$ cat config.mk
export PLATFORM = asap7
export DESIGN_NAME = write_access_guard
export DESIGN_NICKNAME = d
export VERILOG_FILES = /design/src/rtl/wag_pkg.sv /design/src/rtl/wag_alert_fifo.sv /design/src/rtl/write_access_guard.sv
export SDC_FILE = /design/constraint.sdc
export NUM_CORES = 1
export LEC_CHECK = 0
export BUFFER_PORTS_ARGS = -buffer_cell BUFx2_ASAP7_75t_R
export CAP_MARGIN = 5
export CORE_ASPECT_RATIO = 0.6
export CORE_MARGIN = 0.75
export CORE_UTILIZATION = 40
export CORNER = BC
export DETAILED_ROUTE_END_ITERATION = 10
export GPL_TIMING_DRIVEN = 0
export PLACE_DENSITY = 0.61
export RECOVER_POWER = 25
export REMOVE_ABC_BUFFERS = 1
export SETUP_SLACK_MARGIN = 20.0
export SYNTH_ARGS = -nofsm -noshare
export SYNTH_HDL_FRONTEND = slang
export SYNTH_SLANG_ARGS = --single-unit
$ cat constraint.sdc
# times in ps, capacitances in fF
create_clock -name clk -period 270 [get_ports clk]
set_clock_uncertainty 10 [all_clocks]
set_input_delay 13.5 -clock clk [delete_from_list [all_inputs] [get_ports clk]]
set_output_delay 13.5 -clock clk [all_outputs]
set_load 1 [all_outputs]
$ cat src/rtl/wag_pkg.sv
// Shared types for write_access_guard: rule table entry, alert record and the
// alert holding-register state encoding.
package wag_pkg;

    localparam int WAG_ID_W   = 2;
    localparam int WAG_ADDR_W = 8;
    localparam int WAG_DATA_W = 8;

    typedef struct packed {
        logic                  en;
        logic [WAG_ID_W-1:0]   id;
        logic [WAG_ADDR_W-1:0] base;
        logic [WAG_ADDR_W-1:0] limit;
    } rule_t;

    typedef struct packed {
        logic [WAG_ID_W-1:0]   id;
        logic [WAG_ADDR_W-1:0] addr;
        logic [WAG_DATA_W-1:0] data;
    } alert_t;

    typedef enum logic {
        ALERT_EMPTY = 1'b0,
        ALERT_FULL  = 1'b1
    } alert_state_t;

    // Inclusive unsigned window; base > limit can never satisfy both bounds.
    function automatic logic rule_hit(input rule_t r,
                                      input logic [WAG_ID_W-1:0] id,
                                      input logic [WAG_ADDR_W-1:0] addr);
        return r.en && (r.id == id) && (r.base <= addr) && (addr <= r.limit);
    endfunction

endpackage

$ cat src/rtl/wag_alert_fifo.sv
// Valid/ready buffer for alert records. DEPTH 1 is a two-state holding register;
// larger power-of-2 depths use a circular buffer. Push is accepted on a full
// buffer when a pop happens in the same cycle.
module wag_alert_fifo
    import wag_pkg::*;
#(
    parameter int DEPTH = 1
) (
    input  logic   clk,
    input  logic   rst,
    input  logic   push_valid,
    output logic   push_ready,
    input  alert_t push_data,
    output logic   pop_valid,
    input  logic   pop_ready,
    output alert_t pop_data
);

    generate
        if (DEPTH == 1) begin : g_hold
            alert_state_t state_reg;
            alert_t       data_reg;

            always_ff @(posedge clk) begin
                if (rst) begin
                    state_reg <= ALERT_EMPTY;
                    data_reg  <= '0;
                end else begin
                    case (state_reg)
                        ALERT_EMPTY: begin
                            if (push_valid) begin
                                state_reg <= ALERT_FULL;
                                data_reg  <= push_data;
                            end
                        end
                        ALERT_FULL: begin
                            if (pop_ready) begin
                                if (push_valid) begin
                                    data_reg <= push_data;
                                end else begin
                                    state_reg <= ALERT_EMPTY;
                                end
                            end
                        end
                        default: state_reg <= ALERT_EMPTY;
                    endcase
                end
            end

            assign pop_valid  = (state_reg == ALERT_FULL);
            assign push_ready = (state_reg == ALERT_EMPTY) || pop_ready;
            assign pop_data   = data_reg;
        end else begin : g_fifo
            localparam int PTR_W  = $clog2(DEPTH);
            localparam int FILL_W = $clog2(DEPTH + 1);

            alert_t             mem [DEPTH];
            logic [PTR_W-1:0]   wr_ptr_reg;
            logic [PTR_W-1:0]   rd_ptr_reg;
            logic [FILL_W-1:0]  count_reg;
            logic               full;
            logic               do_push;
            logic               do_pop;

            assign full       = (count_reg == FILL_W'(DEPTH));
            assign pop_valid  = (count_reg != '0);
            assign push_ready = !full || pop_ready;
            assign do_pop     = pop_ready && pop_valid;
            assign do_push    = push_valid && push_ready;
            // Empty buffer presents zeros so the record fields are clean out of reset.
            assign pop_data   = pop_valid ? mem[rd_ptr_reg] : '0;

            always_ff @(posedge clk) begin
                if (do_push) begin
                    mem[wr_ptr_reg] <= push_data;
                end
            end

            always_ff @(posedge clk) begin
                if (rst) begin
                    wr_ptr_reg <= '0;
                    rd_ptr_reg <= '0;
                    count_reg  <= '0;
                end else begin
                    if (do_push) wr_ptr_reg <= wr_ptr_reg + 1'b1;
                    if (do_pop)  rd_ptr_reg <= rd_ptr_reg + 1'b1;
                    case ({do_push, do_pop})
                        2'b10:   count_reg <= count_reg + 1'b1;
                        2'b01:   count_reg <= count_reg - 1'b1;
                        default: count_reg <= count_reg;
                    endcase
                end
            end
        end
    endgenerate

endmodule

$ cat src/rtl/write_access_guard.sv
// Bus write firewall: programmable ID/address-window rules, per-ID violation
// counters with lockout, and a violation alert stream. Define ALERT_FIFO_EN for a deep alert FIFO.
module write_access_guard
    import wag_pkg::*;
#(
    parameter int ID_W        = WAG_ID_W,
    parameter int ADDR_W      = WAG_ADDR_W,
    parameter int DATA_W      = WAG_DATA_W,
    parameter int NUM_RULES   = 4,
    parameter int CNT_W       = 3,
    parameter int LOCK_THRESH = 3,
    parameter int ALERT_DEPTH = 4
) (
    input  logic                         clk,
    input  logic                         rst,
    input  logic                         wr_valid,
    input  logic [ID_W-1:0]              wr_id,
    input  logic [ADDR_W-1:0]            wr_addr,
    input  logic [DATA_W-1:0]            wr_data,
    output logic                         chk_valid,
    output logic                         chk_allow,
    output logic                         chk_block,
    input  logic                         cfg_we,
    input  logic [$clog2(NUM_RULES)-1:0] cfg_idx,
    input  logic                         cfg_en,
    input  logic [ID_W-1:0]              cfg_id,
    input  logic [ADDR_W-1:0]            cfg_base,
    input  logic [ADDR_W-1:0]            cfg_limit,
    input  logic                         unlock_we,
    input  logic [ID_W-1:0]              unlock_id,
    output logic [2**ID_W-1:0]           locked,
    output logic                         alert_valid,
    input  logic                         alert_ready,
    output logic [ID_W-1:0]              alert_id,
    output logic [ADDR_W-1:0]            alert_addr,
    output logic [DATA_W-1:0]            alert_data,
    output logic                         alert_ovf
);

    localparam int NUM_IDS = 2**ID_W;
    localparam int IDX_W   = $clog2(NUM_RULES);
    localparam logic [CNT_W-1:0] CNT_MAX = '1;
`ifdef ALERT_FIFO_EN
    localparam int ALERT_FIFO_DEPTH = ALERT_DEPTH;
`else
    localparam int ALERT_FIFO_DEPTH = (ALERT_DEPTH > 0) ? 1 : 1;
`endif

    logic [NUM_RULES-1:0] hit;
    logic                 allow;
    logic                 violation;
    logic                 chk_valid_reg;
    logic                 chk_allow_reg;
    logic                 chk_block_reg;
    logic                 alert_ovf_reg;
    logic                 push_ready;
    alert_t               alert_rec;

    // Rule table: a rule written this cycle only affects checks from the next cycle.
    generate
        for (genvar gi = 0; gi < NUM_RULES; gi++) begin : g_rule
            rule_t rule_reg;

            assign hit[gi] = rule_hit(rule_reg, wr_id, wr_addr);

            always_ff @(posedge clk) begin
                if (rst) begin
                    rule_reg <= '0;
                end else if (cfg_we && (cfg_idx == IDX_W'(gi))) begin
                    rule_reg <= '{en: cfg_en, id: cfg_id, base: cfg_base, limit: cfg_limit};
                end
            end
        end
    endgenerate

    assign allow     = (|hit) && !locked[wr_id];
    assign violation = wr_valid && !allow;

    always_ff @(posedge clk) begin
        if (rst) begin
            chk_valid_reg <= 1'b0;
            chk_allow_reg <= 1'b0;
            chk_block_reg <= 1'b0;
        end else begin
            chk_valid_reg <= wr_valid;
            chk_allow_reg <= wr_valid && allow;
            chk_block_reg <= violation;
        end
    end

    assign chk_valid = chk_valid_reg;
    assign chk_allow = chk_allow_reg;
    assign chk_block = chk_block_reg;

    // Per-ID saturating violation counter and lock; unlock beats a same-cycle violation.
    generate
        for (genvar gi = 0; gi < NUM_IDS; gi++) begin : g_id
            logic [CNT_W-1:0] cnt_reg;
            logic [CNT_W-1:0] cnt_next;
            logic             lock_reg;
            logic             viol_here;
            logic             unlock_here;

            assign viol_here   = violation && (wr_id == ID_W'(gi));
            assign unlock_here = unlock_we && (unlock_id == ID_W'(gi));
            assign cnt_next    = (cnt_reg == CNT_MAX) ? cnt_reg : cnt_reg + 1'b1;

            always_ff @(posedge clk) begin
                if (rst || unlock_here) begin
                    cnt_reg  <= '0;
                    lock_reg <= 1'b0;
                end else if (viol_here) begin
                    cnt_reg <= cnt_next;
                    if (cnt_next >= CNT_W'(LOCK_THRESH)) begin
                        lock_reg <= 1'b1;
                    end
                end
            end

            assign locked[gi] = lock_reg;
        end
    endgenerate

    wag_alert_fifo #(
        .DEPTH (ALERT_FIFO_DEPTH)
    ) u_alert (
        .clk        (clk),
        .rst        (rst),
        .push_valid (violation),
        .push_ready (push_ready),
        .push_data  ('{id: wr_id, addr: wr_addr, data: wr_data}),
        .pop_valid  (alert_valid),
        .pop_ready  (alert_ready),
        .pop_data   (alert_rec)
    );

    // A refused push means a record was lost; the flag clears on the next handshake.
    always_ff @(posedge clk) begin
        if (rst) begin
            alert_ovf_reg <= 1'b0;
        end else if (violation && !push_ready) begin
            alert_ovf_reg <= 1'b1;
        end else if (alert_valid && alert_ready) begin
            alert_ovf_reg <= 1'b0;
        end
    end

    assign alert_ovf  = alert_ovf_reg;
    assign alert_id   = alert_rec.id;
    assign alert_addr = alert_rec.addr;
    assign alert_data = alert_rec.data;

endmodule

==> results by group, run 1 <==
Die
  – Die H: about 13 µm
  – Core area: between 200 and 250 µm²
  – Die W: 21.5 µm
  – Rows: 44
  – Ports: 74
  – Die area: slightly below 300 µm²
  – Starting Density: around two fifths

Route
  – Via density: around 7.4
  – Total Wirelength: 2.13 mm
  – WL M2: 928 µm
  – Routed vias: 7573
  – Drt initial violations: 140
  – WL/cell: 2.07 µm
  – M4 WL post-DR: 213 µm
  – Final ANT Viol Nets: 0
  – M3 WL: 958 µm
  – Residual DRC: 0
  – Drt pass-1 iters: 4

Worst setup path
  – CP top delay family: compound AO/OA/AOI/OAI gates
  – WP data required: around 320 ps
  – Worst stage delay on the critical path: 44 ps
  – CP Cell Sequence: XOR2x1 -> OA211x2 -> OA211x2 -> OA33x2 -> AO211x2 -> BUFx6f -> AO31x2 -> AO21x1 -> OA211x2
  – Critical path class: reg2reg
  – Startpoint class of the critical path: flip-flop
  – CP max-delay cell: DFFHQNx1
  – Crit end category: flip-flop
  – Critical path's most frequent cell: OA211x2
  – CP max FO: 9
  – WP buf/inv: 1
  – Arrival time at the worst endpoint: roughly 330 ps

Timing
  – Setup violators final: 25
  – Period utilization: 104%
  – Time the worst path needs with I/O delays and setup: roughly 280 ps
  – Hold Vio Cnt, Final: 1
  – Slew @ Worst Pin: ~260 ps
  – Fmax: 3.56 GHz
  – Final Max Slew Viols: 0
  – Slew HR: between 10% and 20%
  – RSZ-0062 raised after global routing: true
  – Fin worst setup slack: -11.0 ps
  – Setup tns final: -193 ps
  – Min Hold Slack: -0.374 ps

Finish
  – Final net count: 975
  – Non-filler instance count after layout: 1029
  – Antenna diodes: 0
  – Fillers: 1100
  – Final Cell Area: 120 µm²
  – Share of cells above drive strength 1: between 50% and 60%
  – Max reg flops: 76
  – Area delta synth->final: 25.7%
  – Util after Layout: ~50%

CTS
  – CTS Sinks: about 120
  – Root Buffer: BUFx4
  – Later-pin clock latency in the skew report: 64 ps
  – Longest Clk Path Bufs: 2
  – Htree depth: 4
  – CTS tree: built
  – CTS Buf Count: 17
  – Clk pin slew, worst setup/hold paths: 11 ps

Power
  – Sw Ratio: 23.4%
  – Sw Pwr: 492 µW
  – Internal power: 1610 µW
  – Comb pwr share: 17.7%
  – Register share of total power: 34.2%
  – Clock power frac: 48.0%
  – Pleak: between 0.07 and 0.08 µW
  – Cell Pwr Density: 17500 mW/mm²
  – Peak supply drop: 6.05 mV

Global routing
  – Largest net degree at the start of global routing: 53
  – First-pass GRT wire length: 3.37 mm
  – Grt ovf: 0
  – Number of global-route vias before repair: 7100
  – GRT Util Overall: 9.13%

Min path
  – Tightest Hold Check Type: in2reg

Synth
  – Cell variety after synth: 40
  – YS warnings: 1
  – Syn avg cell area: ~0.13 µm²
  – Sequential fraction of the synthesis area: 35.1%
  – Yosys reg bits: 115
  – Cell area after synthesis: 95.6 µm²
  – Mapped Cells: roughly 710
  – Synth top area cells: DFFHQNx1 35%, OA211x2 14%, NAND2x1 10%
  – Post-synth top area cell: DFFHQNx1
  – Post-synth top area share: 35.1%

Placement
  – Buffers on Ports: 73
  – Placed Cells incl. Taps: 816
  – GPL Wtd Cong: 0.544
  – DP HPWL: around 1.3 mm
  – DP Area: 98.8 µm²

Status
  – Failing checks: hold timing, setup timing
  – Status: finished with violations

Run
  – Max Cap Viol: 0
-- path summary, 6_finish.rpt --
| check | start | endpoint | slack (ps) | cells past startpoint |
|---|---|---|---|---|
| worst max-delay path | g_rule[2].rule_reg[6]$_SDFFE_PP0P_ | g_id[2].cnt_reg[0]$_SDFFE_PP0P_ | -11 | 9 |
| worst min-delay path | wr_addr[5] | u_alert.pop_data[13]$_SDFFE_PP0P_ | -0.4 | 3 |
| worst max register to register | g_rule[2].rule_reg[6]$_SDFFE_PP0P_ | g_id[2].cnt_reg[0]$_SDFFE_PP0P_ | -11 | 9 |
| worst min register to register | g_id[3].lock_reg$_SDFFE_PP0P_ | g_id[3].lock_reg$_SDFFE_PP0P_ | 28 | 1 |
-- cell type report --
| type | count | area [µm²] | area share, % |
|---|---|---|---|
| Multi-Input combinational cell | 484 | 55.4 | 46.1 |
| Sequential cell | 115 | 33.5 | 27.9 |
| Timing Repair Buffer | 251 | 19.1 | 15.9 |
| Clock buffer | 28 | 6.56 | 5.46 |
| Inverter | 59 | 2.60 | 2.16 |
| Tap cell | 88 | 2.57 | 2.14 |
| Clock inverter | 4 | 0.379 | 0.315 |
-- worst register-to-register path: stages, from the launching register on --
cell,delay (ps)
DFFHQNx1,44
XOR2x1,21
OA211x2,31
OA211x2,27
OA33x2,32
AO211x2,25
BUFx6f,17
AO31x2,22
AO21x1,22
OA211x2,26
-- stage by stage --
stage	total power, µW	setup WS, ps
3_5_place_dp	1040	-75.6
6_report	2100	-11.0
4_1_cts	2100	-7.24
2_1_floorplan	963	-26.1
3_3_place_gp	1040	-70.8
5_1_grt	2150	-13.9
-- layout by cell type (no fill, tap or decap), types with 11 or more instances in the layout --
cell / instances
AND2x2: 20
AND4x1: 11
AO21x1: 37
BUFx10: 16
BUFx2: 233
BUFx3: 13
DFFHQNx1: 114
INVx1: 58
MAJx2: 12
NAND2x1: 108
NOR2x1: 15
OA211x2: 115
OR3x1: 11
XNOR2x2: 12
XOR2x2: 40
-- power by group through the flow --
| stage | logic [µW] | registers (µW) | clock network [µW] |
|---|---|---|---|
| after floorplan | 228 | 735 | 0 |
| after global placement | 302 | 738 | 0 |
| after detailed placement | 306 | 738 | 0 |
| after CTS | 370 | 719 | 1010 |
| after global routing | 389 | 721 | 1040 |
| final | 373 | 719 | 1010 |
-- logic make-up (layout without fill, tap and decap cells) --
kind of cell / count (synthesis) / count (layout) / synth area share [%]
fa+ha+maj: 12 / 12 / 1.65
flops: 115 / 115 / 35.1
xor+xnor: 53 / 53 / 8.91
buf+inv: 119 / 342 / 7.99
compound gates: 221 / 225 / 28.1
simple gates: 194 / 194 / 18.3
-- per-layer routing --
layer / part of all wire (%) / vias to the layer above / track usage [%]
M3: 45 / 406 / 17.2
M5: 1.5 / 2 / 1.87
M2: 44 / 4172 / 22.4
M6: 0 / 0 / 0
M4: 10 / 48 / 2.95
M7: 0 / - / 0
M1: - / 2945 / -
-- timing repair --
item | in CTS | in global routing
gates resized for setup | 7 | 0
pin swaps | 11 | 15
setup buffers | 15 | 1
hold endpoints to repair | 114 | 5
hold buffers | 156 | 3
endpoints found under the setup margin | 37 | 38
cloned | 6 | 0
-- cells in the mapped netlist, drive strengths merged --
cell type and number:
AO31 2, OAI22 7, OA31 3, AOI221 1, OA33 1, BUF 60, INV 59, NOR2 15
AND3 6, AO32 1, NAND2 110, AOI22 6, NAND3 1, OAI21 5, XOR2 41, OA21 10
AOI211 7, AO211 4, AOI21 6, AO22 8, AO221 3, AND5 5, OR4 5, MAJ 12
AND4 11, DFFHQN 115, OR5 1, AO222 1, XNOR2 12, OA22 4, OA211 115, AO21 37
AND2 20, OR3 11, OR2 9
Note: power is estimated with default switching activity, not from simulation.
==> run 2: changes to the inputs <==
Settings changed: CORE_ASPECT_RATIO 0.6 to 1.1.
==> results by group, run 2 (synthesis results as in run 1) <==
Worst setup path
  – Critical path's most frequent cell: OA211x2
  – CP Cell Sequence: XOR2x1 -> OA211x2 -> OA211x2 -> OA33x2 -> AO211x2 -> AO31x2 -> NAND2x2 -> BUFx6f -> OA211x2
  – Critical path class: reg2reg
  – Worst stage delay on the critical path: 44 ps (about the same)
  – Arrival time at the worst endpoint: 323 ps (-6 ps)
  – CP max-delay cell: DFFHQNx1
  – CP top delay family: compound AO/OA/AOI/OAI gates
  – Startpoint class of the critical path: flip-flop
  – WP buf/inv: 1 (unchanged)
  – Crit end category: flip-flop
  – WP data required: 311 ps (-7 ps)
  – CP max FO: 9 (unchanged)

Global routing
  – Largest net degree at the start of global routing: 55 (+3.8%)
  – Number of global-route vias before repair: 7127 (+0.38%)
  – First-pass GRT wire length: 3.35 mm (-0.68%)
  – GRT Util Overall: 8.82% (-0.31 points)
  – Grt ovf: 0 (unchanged)

Status
  – Status: finished with violations
  – Failing checks: setup timing

Timing
  – Fin worst setup slack: -12.0 ps (-1.04 ps)
  – Slew @ Worst Pin: 243 ps (-15.7 ps)
  – Fmax: 3.55 GHz (-0.37%)
  – Time the worst path needs with I/O delays and setup: 282 ps (+1.04 ps)
  – Min Hold Slack: 2.45 ps (+2.83 ps)
  – RSZ-0062 raised after global routing: true
  – Period utilization: 104% (+0.38 points)
  – Final Max Slew Viols: 0 (unchanged)
  – Slew HR: 24.2% (+4.9 points)
  – Setup violators final: 23 (-8.0%)
  – Hold Vio Cnt, Final: 0 (-1)

CTS
  – Clk pin slew, worst setup/hold paths: 12 ps (about the same)
  – Htree depth: 4 (unchanged)
  – Longest Clk Path Bufs: 2 (unchanged)
  – Root Buffer: BUFx4
  – CTS tree: built
  – CTS Buf Count: 17 (unchanged)
  – Later-pin clock latency in the skew report: 62 ps (-2 ps)
  – CTS Sinks: 115 (unchanged)

Power
  – Cell Pwr Density: 17600 mW/mm² (+0.76%)
  – Peak supply drop: 5.97 mV (-1.3%)
  – Internal power: 1640 µW (+2.2%)
  – Comb pwr share: 17.3% (-0.4 points)
  – Clock power frac: 48.9% (+0.9 points)
  – Sw Pwr: 486 µW (-1.3%)
  – Pleak: 0.0797 µW (+0.62%)
  – Sw Ratio: 22.8% (-0.63 points)
  – Register share of total power: 33.8% (-0.4 points)

Placement
  – Placed Cells incl. Taps: 846 (+3.7%)
  – Buffers on Ports: 73 (unchanged)
  – DP HPWL: 1.27 mm (-5.1%)
  – GPL Wtd Cong: 0.548 (+0.68%)

Die
  – Die W: 16.2 µm (-24%)
  – Die area: 288 µm² (-0.50%)
  – Core area: 234 µm² (-1.2%)
  – Die H: 17.7 µm (+31%)
  – Rows: 59 (+34%)
  – Starting Density: 40.9% (+0.47 points)
  – Ports: 74 (unchanged)

Route
  – Residual DRC: 0 (unchanged)
  – Drt pass-1 iters: 3 (-1)
  – Total Wirelength: 2.04 mm (-4.4%)
  – Via density: 6.96 (-5.4%)
  – M3 WL: 1.06 mm (+10%)
  – WL M2: 806 µm (-13%)
  – Final ANT Viol Nets: 0 (unchanged)
  – Routed vias: 7328 (-3.2%)
  – M4 WL post-DR: 121 µm (-43%)
  – WL/cell: 1.94 µm (-6.6%)
  – Drt initial violations: 137 (-2.1%)

Finish
  – Fillers: 1164 (+5.8%)
  – Multi-input gate area: 55.3 µm² (-0.32%)
  – Commonest non-fill, non-tap cells in the layout: 227 x BUFx2, 115 x OA211x2, 114 x DFFHQNx1, 107 x NAND2x1, 58 x INVx1
  – Antenna diodes: 0 (unchanged)
  – Max reg flops: 76 (unchanged)
  – Share of cells above drive strength 1: 55.6% (-0.18 points)
  – Non-filler instance count after layout: 1053 (+2.3%)
  – FF/Latch Area: 33.5 µm² (unchanged)
  – Final net count: 969 (-0.62%)
  – Area delta synth->final: 26.5%
  – Most common cell after layout, fill and taps aside: BUFx2

Run
  – Max Cap Viol: 0 (unchanged)

Min path
  – Tightest Hold Check Type: in2reg
==> run 2: cell types whose count changed in the layout (fill, tap and decap cells not counted) <==
cell,delta
BUFx3,-1
BUFx6f,+2
BUFx4f,-1
NAND2x1,-1
AO31x2,-1
INVx3,-1
BUFx2,-6
BUFx12,+2
NAND2x2,+1
==> run 2: final timing paths <==
path / from / to / slack (ps) / cells past startpoint
min reg2reg: g_id[3].lock_reg$_SDFFE_PP0P_ / g_id[3].lock_reg$_SDFFE_PP0P_ / 27 / 1
max: g_rule[2].rule_reg[6]$_SDFFE_PP0P_ / u_alert.pop_data[17]$_SDFFE_PP0P_ / -12 / 9
max reg2reg: g_rule[2].rule_reg[6]$_SDFFE_PP0P_ / u_alert.pop_data[17]$_SDFFE_PP0P_ / -12 / 9
min: cfg_base[2] / g_rule[0].rule_reg[10]$_SDFFE_PP0P_ / 2 / 5
==> run 2: what timing repair did <==
item,in CTS,in global routing
endpoints found under the setup margin,37,38
endpoints found under the hold margin,114,11
gates cloned,4,0
pin swaps,10,21
resized for setup,7,1
setup buffers,16,2
hold buffers,148,5
==> run 2: area by class of cell <==
class / instances / share of cell area [%]
multi-input combinational: 483 / 45.7
sequential: 115 / 27.7
clock inverter: 3 / 0.253
timing repair buffer: 246 / 15.6
tap: 118 / 2.85
inverter: 59 / 2.15
clock buffer: 29 / 5.71
==> run 2: power groups by stage <==
stage	combinational, µW	sequential (µW)	clock, µW
final	368	719	1040
after detailed placement	305	738	0
after global placement	302	737	0
after global routing	385	721	1070
after floorplan	228	735	0
after CTS	365	719	1050
==> run 2: metrics by stage <==
stage,instance area [µm²],setup WS [ps],utilization [%],setup TNS (ps),power (µW)
floorplan,90.6,-26.1,-,-548,963
global placement,99.3,-71.5,42.4,-3845,1040
detailed placement,99.7,-76.6,42.6,-1913,1040
CTS,120,-7.38,51.4,-137,2130
global route,121,-17.4,51.7,-347,2180
finish,121,-12.0,51.7,-226,2130
==> run 2: worst register-to-register path, delay by kind of cell (launching register included) <==
kind | cells | stage delay, ps
DFF | 1 | 44
xor gates and xnor gates | 1 | 21
AOI/OAI and AO/OA | 6 | 162
and+or+nand+nor | 1 | 20
buffers and inverters | 1 | 18
==> run 2: routing by layer <==
metal	GRT usage, %	share of wire (%)	up-vias
M5	2.51	2.6	0
M6	0	0	0
M4	1.98	5.9	80
M3	18.5	52	320
M7	0	0	-
M2	19.8	40	3997
M1	-	-	2931
